===== src/rtl/bs_pkg.sv =====
// Shared definitions for the bus generator / arbiter block.
package bs_pkg;

  // Width of the destination ID field at the top of every packet.
  localparam int unsigned ID_W = 8;

  // Destination ID that addresses every driver except the sender.
  localparam logic [ID_W-1:0] BCAST_DEFAULT = 8'hFF;

  // Two-phase transfer: pick a source, then deliver its packet.
  typedef enum logic [0:0] {
    StArb  = 1'b0,
    StDlvr = 1'b1
  } bs_state_e;

endpackage


===== src/rtl/rr_arbiter.sv =====
// Round-robin request selector: searches upward from last_grant_i + 1, wrapping at N.
module rr_arbiter #(
  parameter int unsigned N    = 4,
  parameter int unsigned IdxW = (N > 1) ? $clog2(N) : 1
) (
  input  logic [N-1:0]    req_i,
  input  logic [IdxW-1:0] last_grant_i,
  output logic [IdxW-1:0] grant_o,
  output logic            valid_o
);

  // Walk offsets from farthest to nearest so the nearest requester wins.
  always_comb begin
    logic [IdxW-1:0] idx;
    idx     = '0;
    grant_o = '0;
    valid_o = 1'b0;
    for (int unsigned i = N; i >= 1; i--) begin
      idx = IdxW'((32'(last_grant_i) + i) % N);
      if (req_i[idx]) begin
        grant_o = idx;
        valid_o = 1'b1;
      end
    end
  end

endmodule


===== src/rtl/bs_gnrtr_n_rbtr.sv =====
// Bus generator and arbiter: pops one packet from a round-robin selected driver,
// then delivers it next cycle to one receiver, to all others (broadcast), or drops it.
module bs_gnrtr_n_rbtr
  import bs_pkg::*;
#(
  parameter int unsigned     bits      = 1,
  parameter int unsigned     drvrs     = 4,
  parameter int unsigned     pckg_sz   = 16,
  parameter logic [ID_W-1:0] broadcast = BCAST_DEFAULT
) (
  input  logic                                    clk,
  input  logic                                    reset,
  input  logic [bits-1:0][drvrs-1:0]              pndng,
  input  logic [bits-1:0][drvrs-1:0][pckg_sz-1:0] D_pop,
  output logic [bits-1:0][drvrs-1:0]              pop,
  output logic [bits-1:0][drvrs-1:0]              push,
  output logic [bits-1:0][drvrs-1:0][pckg_sz-1:0] D_push
);

  localparam int unsigned IdxW = (drvrs > 1) ? $clog2(drvrs) : 1;

  bs_state_e              state_q, state_d;
  logic [IdxW-1:0]        last_grant_q, last_grant_d;
  logic [IdxW-1:0]        source_q, source_d;
  logic [pckg_sz-1:0]     pkt_q, pkt_d;
  logic [drvrs-1:0]       pop_q, pop_d;
  logic [drvrs-1:0]       push_q, push_d;

  logic [IdxW-1:0]        grant;
  logic                   grant_vld;
  logic [ID_W-1:0]        pkt_id;

  assign pkt_id = pkt_q[pckg_sz-1 -: ID_W];

  rr_arbiter #(
    .N    (drvrs),
    .IdxW (IdxW)
  ) u_rr_arbiter (
    .req_i        (pndng[0]),
    .last_grant_i (last_grant_q),
    .grant_o      (grant),
    .valid_o      (grant_vld)
  );

  // Next-state: arbitrate and pop in StArb, decode destination and push in StDlvr.
  always_comb begin
    state_d      = state_q;
    last_grant_d = last_grant_q;
    source_d     = source_q;
    pkt_d        = pkt_q;
    pop_d        = '0;
    push_d       = '0;
    unique case (state_q)
      StArb: begin
        if (grant_vld) begin
          pop_d[grant] = 1'b1;
          pkt_d        = D_pop[0][grant];
          source_d     = grant;
          state_d      = StDlvr;
        end
      end
      StDlvr: begin
        if (pkt_id == broadcast) begin
          push_d           = '1;
          push_d[source_q] = 1'b0;
        end else if (32'(pkt_id) < drvrs) begin
          push_d[pkt_id[IdxW-1:0]] = 1'b1;
        end
        // Out-of-range IDs fall through with no push: the packet is dropped.
        last_grant_d = source_q;
        state_d      = StArb;
      end
    endcase
  end

  // State and registered outputs; reset aborts any in-flight delivery.
  always_ff @(posedge clk) begin
    if (reset) begin
      state_q      <= StArb;
      last_grant_q <= IdxW'(drvrs - 1);
      source_q     <= '0;
      pkt_q        <= '0;
      pop_q        <= '0;
      push_q       <= '0;
    end else begin
      state_q      <= state_d;
      last_grant_q <= last_grant_d;
      source_q     <= source_d;
      pkt_q        <= pkt_d;
      pop_q        <= pop_d;
      push_q       <= push_d;
    end
  end

  // Only bus 0 is implemented; any further buses are tied off.
  always_comb begin
    pop     = '0;
    push    = '0;
    D_push  = '0;
    pop[0]  = pop_q;
    push[0] = push_q;
    for (int unsigned d = 0; d < drvrs; d++) begin
      D_push[0][d] = pkt_q;
    end
  end

endmodule


===== config.mk =====
export PLATFORM = asap7
export DESIGN_NAME = bs_gnrtr_n_rbtr
export DESIGN_NICKNAME = d
export VERILOG_FILES = /design/src/rtl/bs_pkg.sv /design/src/rtl/rr_arbiter.sv /design/src/rtl/bs_gnrtr_n_rbtr.sv
export SDC_FILE = /design/constraint.sdc
export NUM_CORES = 1
export LEC_CHECK = 0
export ABC_AREA = 1
export BUFFER_PORTS_ARGS = -buffer_cell BUFx2_ASAP7_75t_R
export CAP_MARGIN = 10
export CORE_MARGIN = 0.75
export CORE_UTILIZATION = 44
export CORNER = BC
export CTS_BUF_LIST = BUFx8_ASAP7_75t_R
export DETAILED_ROUTE_END_ITERATION = 10
export PLACE_DENSITY = 0.76
export SYNTH_ARGS = -nofsm -noshare
export SYNTH_HDL_FRONTEND = slang
export SYNTH_SLANG_ARGS = --single-unit

===== constraint.sdc =====
# times in ps, capacitances in fF
create_clock -name clk -period 271 [get_ports clk]
set_input_delay 27.1 -clock clk [delete_from_list [all_inputs] [get_ports clk]]
set_output_delay 27.1 -clock clk [all_outputs]
set_load 2 [all_outputs]

==> reports/qor.csv, run 1 <==
metric,value,unit
run_status,"finished, final reports clean",
antenna-diode-count,0,
switching_share,46.20,%
floorplan.die_area,115.0,um^2
cts_made_buffers,5,
io_pins,142,
hpwl,694.3,um
clockRootBuffer,BUFx8_ASAP7_75t_R,
routabilityCongestion,0.5583,
ys_seq_area_share,22.59,%
total_switching_power,0.4554,mW
post_cts.resized_instances,0,
maximum_number_of_pins_on_one_net_before_global_route_repair,29,
post_route_skew,1.757,ps
criticalPathCategory,flip-flop to flip-flop,
grt_pass1_vias,3115,
worst_relative_slew_slack,69.78,%
asyncSetResetFlopFracSynth,0,%
timing.final.setup_violations,0,
routed-via-count,3068,
ys_seq_elements,29,
clk_transition_reported_paths,11,ps
syn_to_final_growth,25.16,%
cell_variety_after_synth,23,
end_kind,flip-flop,
synth_cells,351,
clock_path_buffers,2,
cp-start-kind,flip-flop,
die_w,10.72,um
cts_tree,built,
final_design_area_no_fill,46.85,um^2
port_buffer_count,141,
critical_path.reg2reg.startpoint,last_grant_q[0]$_SDFFE_PP1P_,
antenna_violating_nets_post_route,0,
effective_utilization_at_floorplan,45.76,%
first_pass_grt_wire_length,1327,um
leakagePower,26.39,nW
maximum_fanout_encountered_on_the_critical_timing_path,10,
report.final.hold_viol_count,0,
fraction_of_layout_cells_with_a_size_suffix_above_1,39.78,%
comb_power_share,61.0,%
grt_util_all_layers,8.865,%
drv_slew,0,
cts.repair_timing.setup_buffer_count,0,
finish.net_count,514,
post_synthesis_instance_area,37.43,um^2
worstPathRequired,297,ps
insertion_delay,35,ps
placementRows,33,
power.share.clock,15.6,%
placedInstanceArea,45.77,um^2
worst_slack,16.68,ps
seq_power_share,23.4,%
p_per_area,21040,nW/um^2
ys_top_cells_by_count,"AOI21x1_ASAP7_75t_R, BUFx2_ASAP7_75t_R, INVx1_ASAP7_75t_R, OAI21x1_ASAP7_75t_R, NOR2x1_ASAP7_75t_R",
power.internal,0.5302,mW
timing.setup.tns,0,ps
synth_area_leaders,"DFFHQNx1_ASAP7_75t_R, AOI21x1_ASAP7_75t_R, OAI21x1_ASAP7_75t_R",
period_minus_slack,254.3,ps
preCtsSetupSlack,14.01,ps
critical_path_arrival,281,ps
die_y,10.72,um
max-vdd-ir-drop,5.787,mV
ys.flop_type,DFFHQNx1_ASAP7_75t_R,
critical_path.startpoint,last_grant_q[0]$_SDFFE_PP1P_,
cts_hold_buffers,0,
synth_area_per_cell,0.1066,um^2
routed_via_density,6.004,
min_path_type,input port to flip-flop,
grt.overflow.total,0,
power.total,0.9856,mW
worstHoldStart,D_pop[55],
first_pass_drt_iterations,2,
synth_largest_type_area_fraction,22.59,%
floorplan.core_area,81.79,um^2
synth_top_area_cell,DFFHQNx1_ASAP7_75t_R,
achievable-frequency,3932,MHz
timing_worst_slew_pin_value,96.72,ps
rsz0062_at_grt,no,
detail_route.iter0.violations,33,
drcViolationCount,0,
drt-total-wl,807,um
timing.final.crit_share,93.84,%
routedWlPerCell,1.579,um
clock_tree.htree_level_count,2,
cts.sink_count,29,
max_cap_viol_count,0,
syn-num-nets,421,
synth_warnings,1,
==> final timing paths <==
kind              depth (start not counted)                     end  slack (ps)
setup / recovery                         11  pkt_q[13]$_SDFFE_PP0P_          17
setup reg to reg                         11  pkt_q[13]$_SDFFE_PP0P_          17
hold reg to reg                           2   pkt_q[3]$_SDFFE_PP0P_          46
hold / removal                            3   pkt_q[7]$_SDFFE_PP0P_           7
==> layer usage <==
metal	up-vias	GRT usage [%]	routed length, um
M4	74	3.499	103
M6	0	0	0
M7	-	0	0
M2	1512	19.29	288
M3	208	16.55	362
M1	1274	-	-
M5	0	4.282	53
==> sequential cells by signal, summed over array words and instances (netlist names) <==
name	cells
push	4
last_grant_q	2
pkt_q	16
source_q	2
state_q	1
pop	4
==> layout make-up <==
type                            instances  area (um^2)
Sequential cell                        29        8.456
Timing Repair Buffer                  150        11.30
Clock inverter                          3       0.2041
Clock buffer                            5       0.8748
Multi-Input combinational cell        207        21.74
Fill cell                             467        34.95
Tap cell                               66        1.925
Inverter                               51        2.347
==> cells by family after synthesis <==
kind of cell	count (synthesis)	share of synthesized area, %
compound gates	133	39.50
buf+inv	115	19.32
simple gates	73	18.11
flops	29	22.59
xor+xnor	1	0.4675
==> worst max-delay path, stage by stage, from the launching register on <==
cell and delay, ps:
DFFHQNx1_ASAP7_75t_R 34, BUFx3_ASAP7_75t_R 24, XOR2x1_ASAP7_75t_R 28, INVx2_ASAP7_75t_R 12, NOR2x1_ASAP7_75t_R 17, NOR2x1_ASAP7_75t_R 11, NAND2x1_ASAP7_75t_R 8, AOI21x1_ASAP7_75t_R 26
OAI21x1_ASAP7_75t_R 43, NOR2x1_ASAP7_75t_R 18, AOI21x1_ASAP7_75t_R 10, AOI21x1_ASAP7_75t_R 10
==> metrics by stage <==
stage               cells  hold WS (ps)  utilization (%)
floorplan             351         31.65                -
global route          511         7.109            57.27
finish                511         7.374            57.27
detailed placement    503         44.84            55.95
global placement      503         44.68            55.95
CTS                   511         7.184            57.27
==> cell usage in the layout, fill, tap and decap left out <==
cell	netlist	final
INVx2_ASAP7_75t_R	2	4
BUFx3_ASAP7_75t_R	5	5
NOR2x2_ASAP7_75t_R	5	5
INVx4_ASAP7_75t_R	0	1
NOR2x1_ASAP7_75t_R	30	30
AND4x1_ASAP7_75t_R	2	2
BUFx6f_ASAP7_75t_R	2	4
INVx3_ASAP7_75t_R	1	1
INVx5_ASAP7_75t_R	1	1
OR4x1_ASAP7_75t_R	1	1
OA21x2_ASAP7_75t_R	4	4
AO21x1_ASAP7_75t_R	24	24
INVx1_ASAP7_75t_R	47	47
OAI22x1_ASAP7_75t_R	1	1
OR3x1_ASAP7_75t_R	3	3
OAI21x1_ASAP7_75t_R	47	47
AND2x2_ASAP7_75t_R	6	6
BUFx2_ASAP7_75t_R	57	141
DFFHQNx1_ASAP7_75t_R	29	29
BUFx8_ASAP7_75t_R	0	5
NAND2x1_ASAP7_75t_R	20	20
OR5x1_ASAP7_75t_R	2	2
AND3x1_ASAP7_75t_R	4	4
AOI21x1_ASAP7_75t_R	57	57
XOR2x1_ASAP7_75t_R	1	1
==> power groups by stage <==
stage                     Sequential (mW)  Clock (mW)  Combinational, mW
after floorplan                     0.233           0              0.510
after global placement              0.235           0              0.600
after detailed placement            0.236           0              0.605
after CTS                           0.231       0.155              0.606
after global routing                0.232       0.161              0.631
final                               0.231       0.153              0.602
Note: power is estimated with default switching activity, not from simulation.
==> run 2, diff against run 1 <==
--- a/config.mk
+++ b/config.mk
@@ -13,6 +13,7 @@
 export CORNER = BC
 export CTS_BUF_LIST = BUFx8_ASAP7_75t_R
 export DETAILED_ROUTE_END_ITERATION = 10
+export HOLD_SLACK_MARGIN = 8.0
 export PLACE_DENSITY = 0.76
 export SYNTH_ARGS = -nofsm -noshare
 export SYNTH_HDL_FRONTEND = slang
==> reports/qor.csv, run 2 (same netlist as run 1, synthesis figures left out) <==
metric,value,unit
placementRows,33,
switching_share,46.22,%
routedWlPerCell,1.588,um
routabilityCongestion,0.5583,
power.internal,0.5321,mW
worstPathRequired,297,ps
layout.cells.most_common,BUFx2_ASAP7_75t_R,
report.final.hold_viol_count,0,
hpwl,694.3,um
comb_power_share,61.2,%
critical_path.slowest_cell,OAI21x1_ASAP7_75t_R,
first_pass_grt_wire_length,1349,um
p_per_area,20860,nW/um^2
cp-start-kind,flip-flop,
drv_slew,0,
end_kind,flip-flop,
min_path_type,input port to flip-flop,
first_pass_drt_iterations,2,
io_pins,142,
seq_power_share,23.3,%
power.share.clock,15.5,%
achievable-frequency,3928,MHz
clock_path_buffers,2,
critical_path_arrival,281,ps
grt_util_all_layers,9.017,%
max-vdd-ir-drop,5.801,mV
timing.setup.tns,0,ps
cts_made_buffers,5,
routed_via_density,6.006,
maximum_number_of_pins_on_one_net_before_global_route_repair,29,
run_status,"finished, final reports clean",
clockRootBuffer,BUFx8_ASAP7_75t_R,
syn_to_final_growth,26.72,%
leakagePower,26.73,nW
critical_path.cell_chain,"BUFx3, XOR2x1, INVx2, NOR2x1, NOR2x1, NAND2x1, AOI21x1, OAI21x1, NOR2x1, AOI21x1, AOI21x1",
crit_path_max_incr_delay,43,ps
cts_hold_buffers,8,
cts.repair_timing.setup_buffer_count,0,
port_buffer_count,141,
floorplan.die_area,115.0,um^2
criticalPathCategory,flip-flop to flip-flop,
timing.final.crit_share,93.94,%
cts.sink_count,29,
timing.final.setup_violations,0,
floorplan.core_area,81.79,um^2
mostFrequentLayoutCells,"BUFx2_ASAP7_75t_R, AOI21x1_ASAP7_75t_R, INVx1_ASAP7_75t_R, OAI21x1_ASAP7_75t_R, NOR2x1_ASAP7_75t_R",
die_w,10.72,um
drcViolationCount,0,
timing_worst_slew_pin_value,95.30,ps
detail_route.iter0.violations,29,
place.detailed.instances,503,
layout.cells.non_filler,519,
clock_tree.htree_level_count,2,
worst_relative_slew_slack,70.22,%
fraction_of_layout_cells_with_a_size_suffix_above_1,40.84,%
effective_utilization_at_floorplan,45.76,%
clk_transition_reported_paths,10,ps
post_cts.resized_instances,0,
antenna-diode-count,0,
finish.net_count,522,
antenna_violating_nets_post_route,0,
max_cap_viol_count,0,
rsz0062_at_grt,no,
drt-total-wl,824,um
post_route_skew,1.731,ps
die_y,10.72,um
insertion_delay,35,ps
grt_pass1_vias,3164,
registers.top_by_ff_count,pkt_q,
maximum_fanout_encountered_on_the_critical_timing_path,10,
total_switching_power,0.4573,mW
grt.overflow.total,0,
cts_tree,built,
number_of_flip_flops_in_the_largest_register,16,
period_minus_slack,254.6,ps
routed-via-count,3117,
-- run 2: cell types whose count changed in the layout (fill, tap and decap cells not counted), sizes merged --
cell / previous run / this run
BUF: 155 / 163
-- run 2: layout make-up --
class | count | area (um^2)
clock buffer | 5 | 0.8748
multi-input combinational | 207 | 21.74
fill | 459 | 34.37
inverter | 51 | 2.347
timing repair buffer | 158 | 11.88
tap | 66 | 1.925
sequential | 29 | 8.456
clock inverter | 3 | 0.2041
-- run 2: critical path: cells and delay by family, from the launching register on --
kind	cells	cell delay, ps
AO/OA/AOI/OAI	4	89
buffers and inverters	2	36
XOR/XNOR	1	28
flip-flops	1	34
AND/OR/NAND/NOR	4	53
-- run 2: final timing paths --
| check | start | to | slack (ps) | depth (start not counted) |
|---|---|---|---|---|
| max reg2reg | last_grant_q[0]$_SDFFE_PP1P_ | pkt_q[8]$_SDFFE_PP0P_ | 16 | 11 |
| max | last_grant_q[0]$_SDFFE_PP1P_ | pkt_q[8]$_SDFFE_PP0P_ | 16 | 11 |
| min | D_pop[61] | pkt_q[13]$_SDFFE_PP0P_ | 8 | 3 |
| min reg2reg | pkt_q[3]$_SDFFE_PP0P_ | pkt_q[3]$_SDFFE_PP0P_ | 46 | 2 |
-- run 2: stage by stage --
| stage | utilization, % | hold WS [ps] | power [mW] | area [um^2] | setup slack (ps) |
|---|---|---|---|---|---|
| floorplan | - | 31.65 | 0.7428 | 37.43 | 32.30 |
| global placement | 55.95 | 44.68 | 0.8354 | 45.77 | 19.87 |
| detailed placement | 55.95 | 44.84 | 0.8408 | 45.77 | 14.01 |
| CTS | 57.99 | 8.252 | 0.9939 | 47.43 | 17.65 |
| global route | 57.99 | 8.478 | 1.028 | 47.43 | 4.091 |
| finish | 57.99 | 8.482 | 0.9894 | 47.43 | 16.43 |
-- run 2: layer usage --
metal  routed length, um  track usage (%)  vias up
M7                     0                0        -
M2                   289            19.48     1540
M4                   108            3.499       74
M5                    52            4.132        0
M6                     0                0        0
M1                     -                -     1290
M3                   373            17.16      213
-- run 2: power by group through the flow --
stage	clock network, mW	registers, mW	logic [mW]
after floorplan	0	0.233	0.510
after global placement	0	0.235	0.600
after detailed placement	0	0.236	0.605
after CTS	0.155	0.231	0.608
after global routing	0.161	0.232	0.635
final	0.154	0.231	0.605
==> run 3, diff against run 2 <==
--- a/config.mk
+++ b/config.mk
@@ -9,12 +9,12 @@
 export BUFFER_PORTS_ARGS = -buffer_cell BUFx2_ASAP7_75t_R
 export CAP_MARGIN = 10
 export CORE_MARGIN = 0.75
-export CORE_UTILIZATION = 44
+export CORE_UTILIZATION = 49
 export CORNER = BC
 export CTS_BUF_LIST = BUFx8_ASAP7_75t_R
 export DETAILED_ROUTE_END_ITERATION = 10
 export HOLD_SLACK_MARGIN = 8.0
-export PLACE_DENSITY = 0.76
+export PLACE_DENSITY = 0.83
 export SYNTH_ARGS = -nofsm -noshare
 export SYNTH_HDL_FRONTEND = slang
 export SYNTH_SLANG_ARGS = --single-unit
==> reports/qor.csv, run 3 (same netlist as run 1, synthesis figures left out) <==
metric,value,unit
first_pass_drt_iterations,2,
cts_made_buffers,5,
cp-start-kind,flip-flop,
hpwl,709.1,um
number_of_flip_flops_in_the_largest_register,16,
timing.setup.tns,0,ps
max_cap_viol_count,0,
registers.top_by_ff_count,pkt_q,
io_pins,142,
routabilityCongestion,0.5515,
detail_route.iter0.violations,40,
clock_tree.htree_level_count,2,
p_per_area,20970,nW/um^2
reg2reg_slack,10,ps
clockRootBuffer,BUFx8_ASAP7_75t_R,
clk_transition_reported_paths,11,ps
grt.overflow.total,0,
grt_util_all_layers,10.13,%
routedWlPerCell,1.661,um
floorplan.core_area,75.12,um^2
finish.net_count,518,
cts.sink_count,29,
achievable-frequency,3828,MHz
post_route_skew,1.628,ps
detailroute.wirelength.m3,414,um
routed_length_on_m2,283,um
cts.repair_timing.setup_buffer_count,0,
criticalPathCategory,flip-flop to flip-flop,
placementRows,32,
syn_to_final_growth,25.44,%
max-vdd-ir-drop,7.211,mV
die_y,10.24,um
clock_path_buffers,2,
layout.cells.most_common,BUFx2_ASAP7_75t_R,
timing.final.setup_violations,0,
run_status,"finished, final reports clean",
period_minus_slack,261.3,ps
floorplan.die_area,104.8,um^2
maximum_fanout_encountered_on_the_critical_timing_path,22,
maximum_number_of_pins_on_one_net_before_global_route_repair,29,
report.final.hold_viol_count,0,
routed-via-count,3150,
m4RoutedLength,98,um
rsz0062_at_grt,no,
worstPathRequired,298,ps
cts_tree,built,
final_core_utilization,62.50,%
antenna_violating_nets_post_route,0,
routed_via_density,6.140,
port_buffer_count,141,
grt_pass1_vias,3155,
leakagePower,26.37,nW
n_fill_cell,417,
fraction_of_layout_cells_with_a_size_suffix_above_1,40.09,%
end_kind,flip-flop,
critical_path_arrival,288,ps
die_w,10.24,um
min_path_type,input port to flip-flop,
drcViolationCount,0,
effective_utilization_at_floorplan,49.83,%
timing.final.crit_share,96.41,%
antenna-diode-count,0,
drt-total-wl,852,um
worst_relative_slew_slack,70.79,%
drv_slew,0,
insertion_delay,35,ps
mostFrequentLayoutCells,"BUFx2_ASAP7_75t_R, AOI21x1_ASAP7_75t_R, INVx1_ASAP7_75t_R",
first_pass_grt_wire_length,1348,um
timing_worst_slew_pin_value,93.48,ps
==> run 3: cell count changes in the layout (fill, tap and decap cells not counted) <==
cell / change
INVx1_ASAP7_75t_R: +1
BUFx4f_ASAP7_75t_R: +1
BUFx2_ASAP7_75t_R: -4
BUFx6f_ASAP7_75t_R: -2
BUFx3_ASAP7_75t_R: +1
INVx4_ASAP7_75t_R: -1
==> run 3: path summary, 6_finish.rpt <==
kind,to,start,cells after the start
max,pkt_q[12]$_SDFFE_PP0P_,last_grant_q[0]$_SDFFE_PP1P_,13
min,pkt_q[2]$_SDFFE_PP0P_,D_pop[50],3
max reg2reg,pkt_q[12]$_SDFFE_PP0P_,last_grant_q[0]$_SDFFE_PP1P_,13
min reg2reg,pkt_q[3]$_SDFFE_PP0P_,pkt_q[3]$_SDFFE_PP0P_,2
==> run 3: cell type report <==
type	instances	area (um^2)	share of cell area (%)
Clock buffer	5	0.8748	1.863
Clock inverter	3	0.1604	0.3416
Inverter	51	2.347	5.000
Multi-Input combinational cell	207	21.74	46.30
Sequential cell	29	8.456	18.01
Tap cell	64	1.866	3.975
Timing Repair Buffer	154	11.50	24.50
==> run 3: where the power goes <==
group	internal, mW	switching (mW)
logic	0.231	0.372
clock network	0.0865	0.0637
registers	0.211	0.0202
==> run 3: worst max-delay path: stages (launching register included) <==
cell and delay (ps):
DFFHQNx1_ASAP7_75t_R 38, BUFx3_ASAP7_75t_R 22, INVx3_ASAP7_75t_R 13, NAND2x1_ASAP7_75t_R 8
NAND2x1_ASAP7_75t_R 18, NOR2x1_ASAP7_75t_R 20, NOR2x2_ASAP7_75t_R 14, OAI21x1_ASAP7_75t_R 19
NOR2x2_ASAP7_75t_R 14, BUFx4f_ASAP7_75t_R 29, OAI21x1_ASAP7_75t_R 12, NAND2x1_ASAP7_75t_R 14
AOI21x1_ASAP7_75t_R 10, AOI21x1_ASAP7_75t_R 10
==> run 3: what timing repair did <==
item | in CTS | in global routing
hold buffers | 4 | 0
gates resized for setup | 0 | 1
hold endpoints to repair | 4 | 0
setup endpoints to repair | 0 | 15
==> run 3: through the flow <==
step | hold slack (ps) | total power [mW] | cells | cell area, um^2 | setup slack, ps
after CTS | 8.347 | 0.9875 | 513 | 46.92 | 7.749
after global routing | 8.008 | 1.018 | 513 | 46.95 | 0.3484
final | 8.427 | 0.9844 | 513 | 46.95 | 9.736
after global placement | 45.05 | 0.8305 | 501 | 45.59 | 11.75
after detailed placement | 45.07 | 0.8394 | 501 | 45.59 | 5.095
after floorplan | 31.65 | 0.7428 | 351 | 37.43 | 32.30
==> run 3: per-layer routing <==
layer	GRT usage (%)	part of all wire, %
M2	20.49	33
M3	20.88	49
M4	3.248	12
M5	4.595	6.3
M6	0	0
M7	0	0
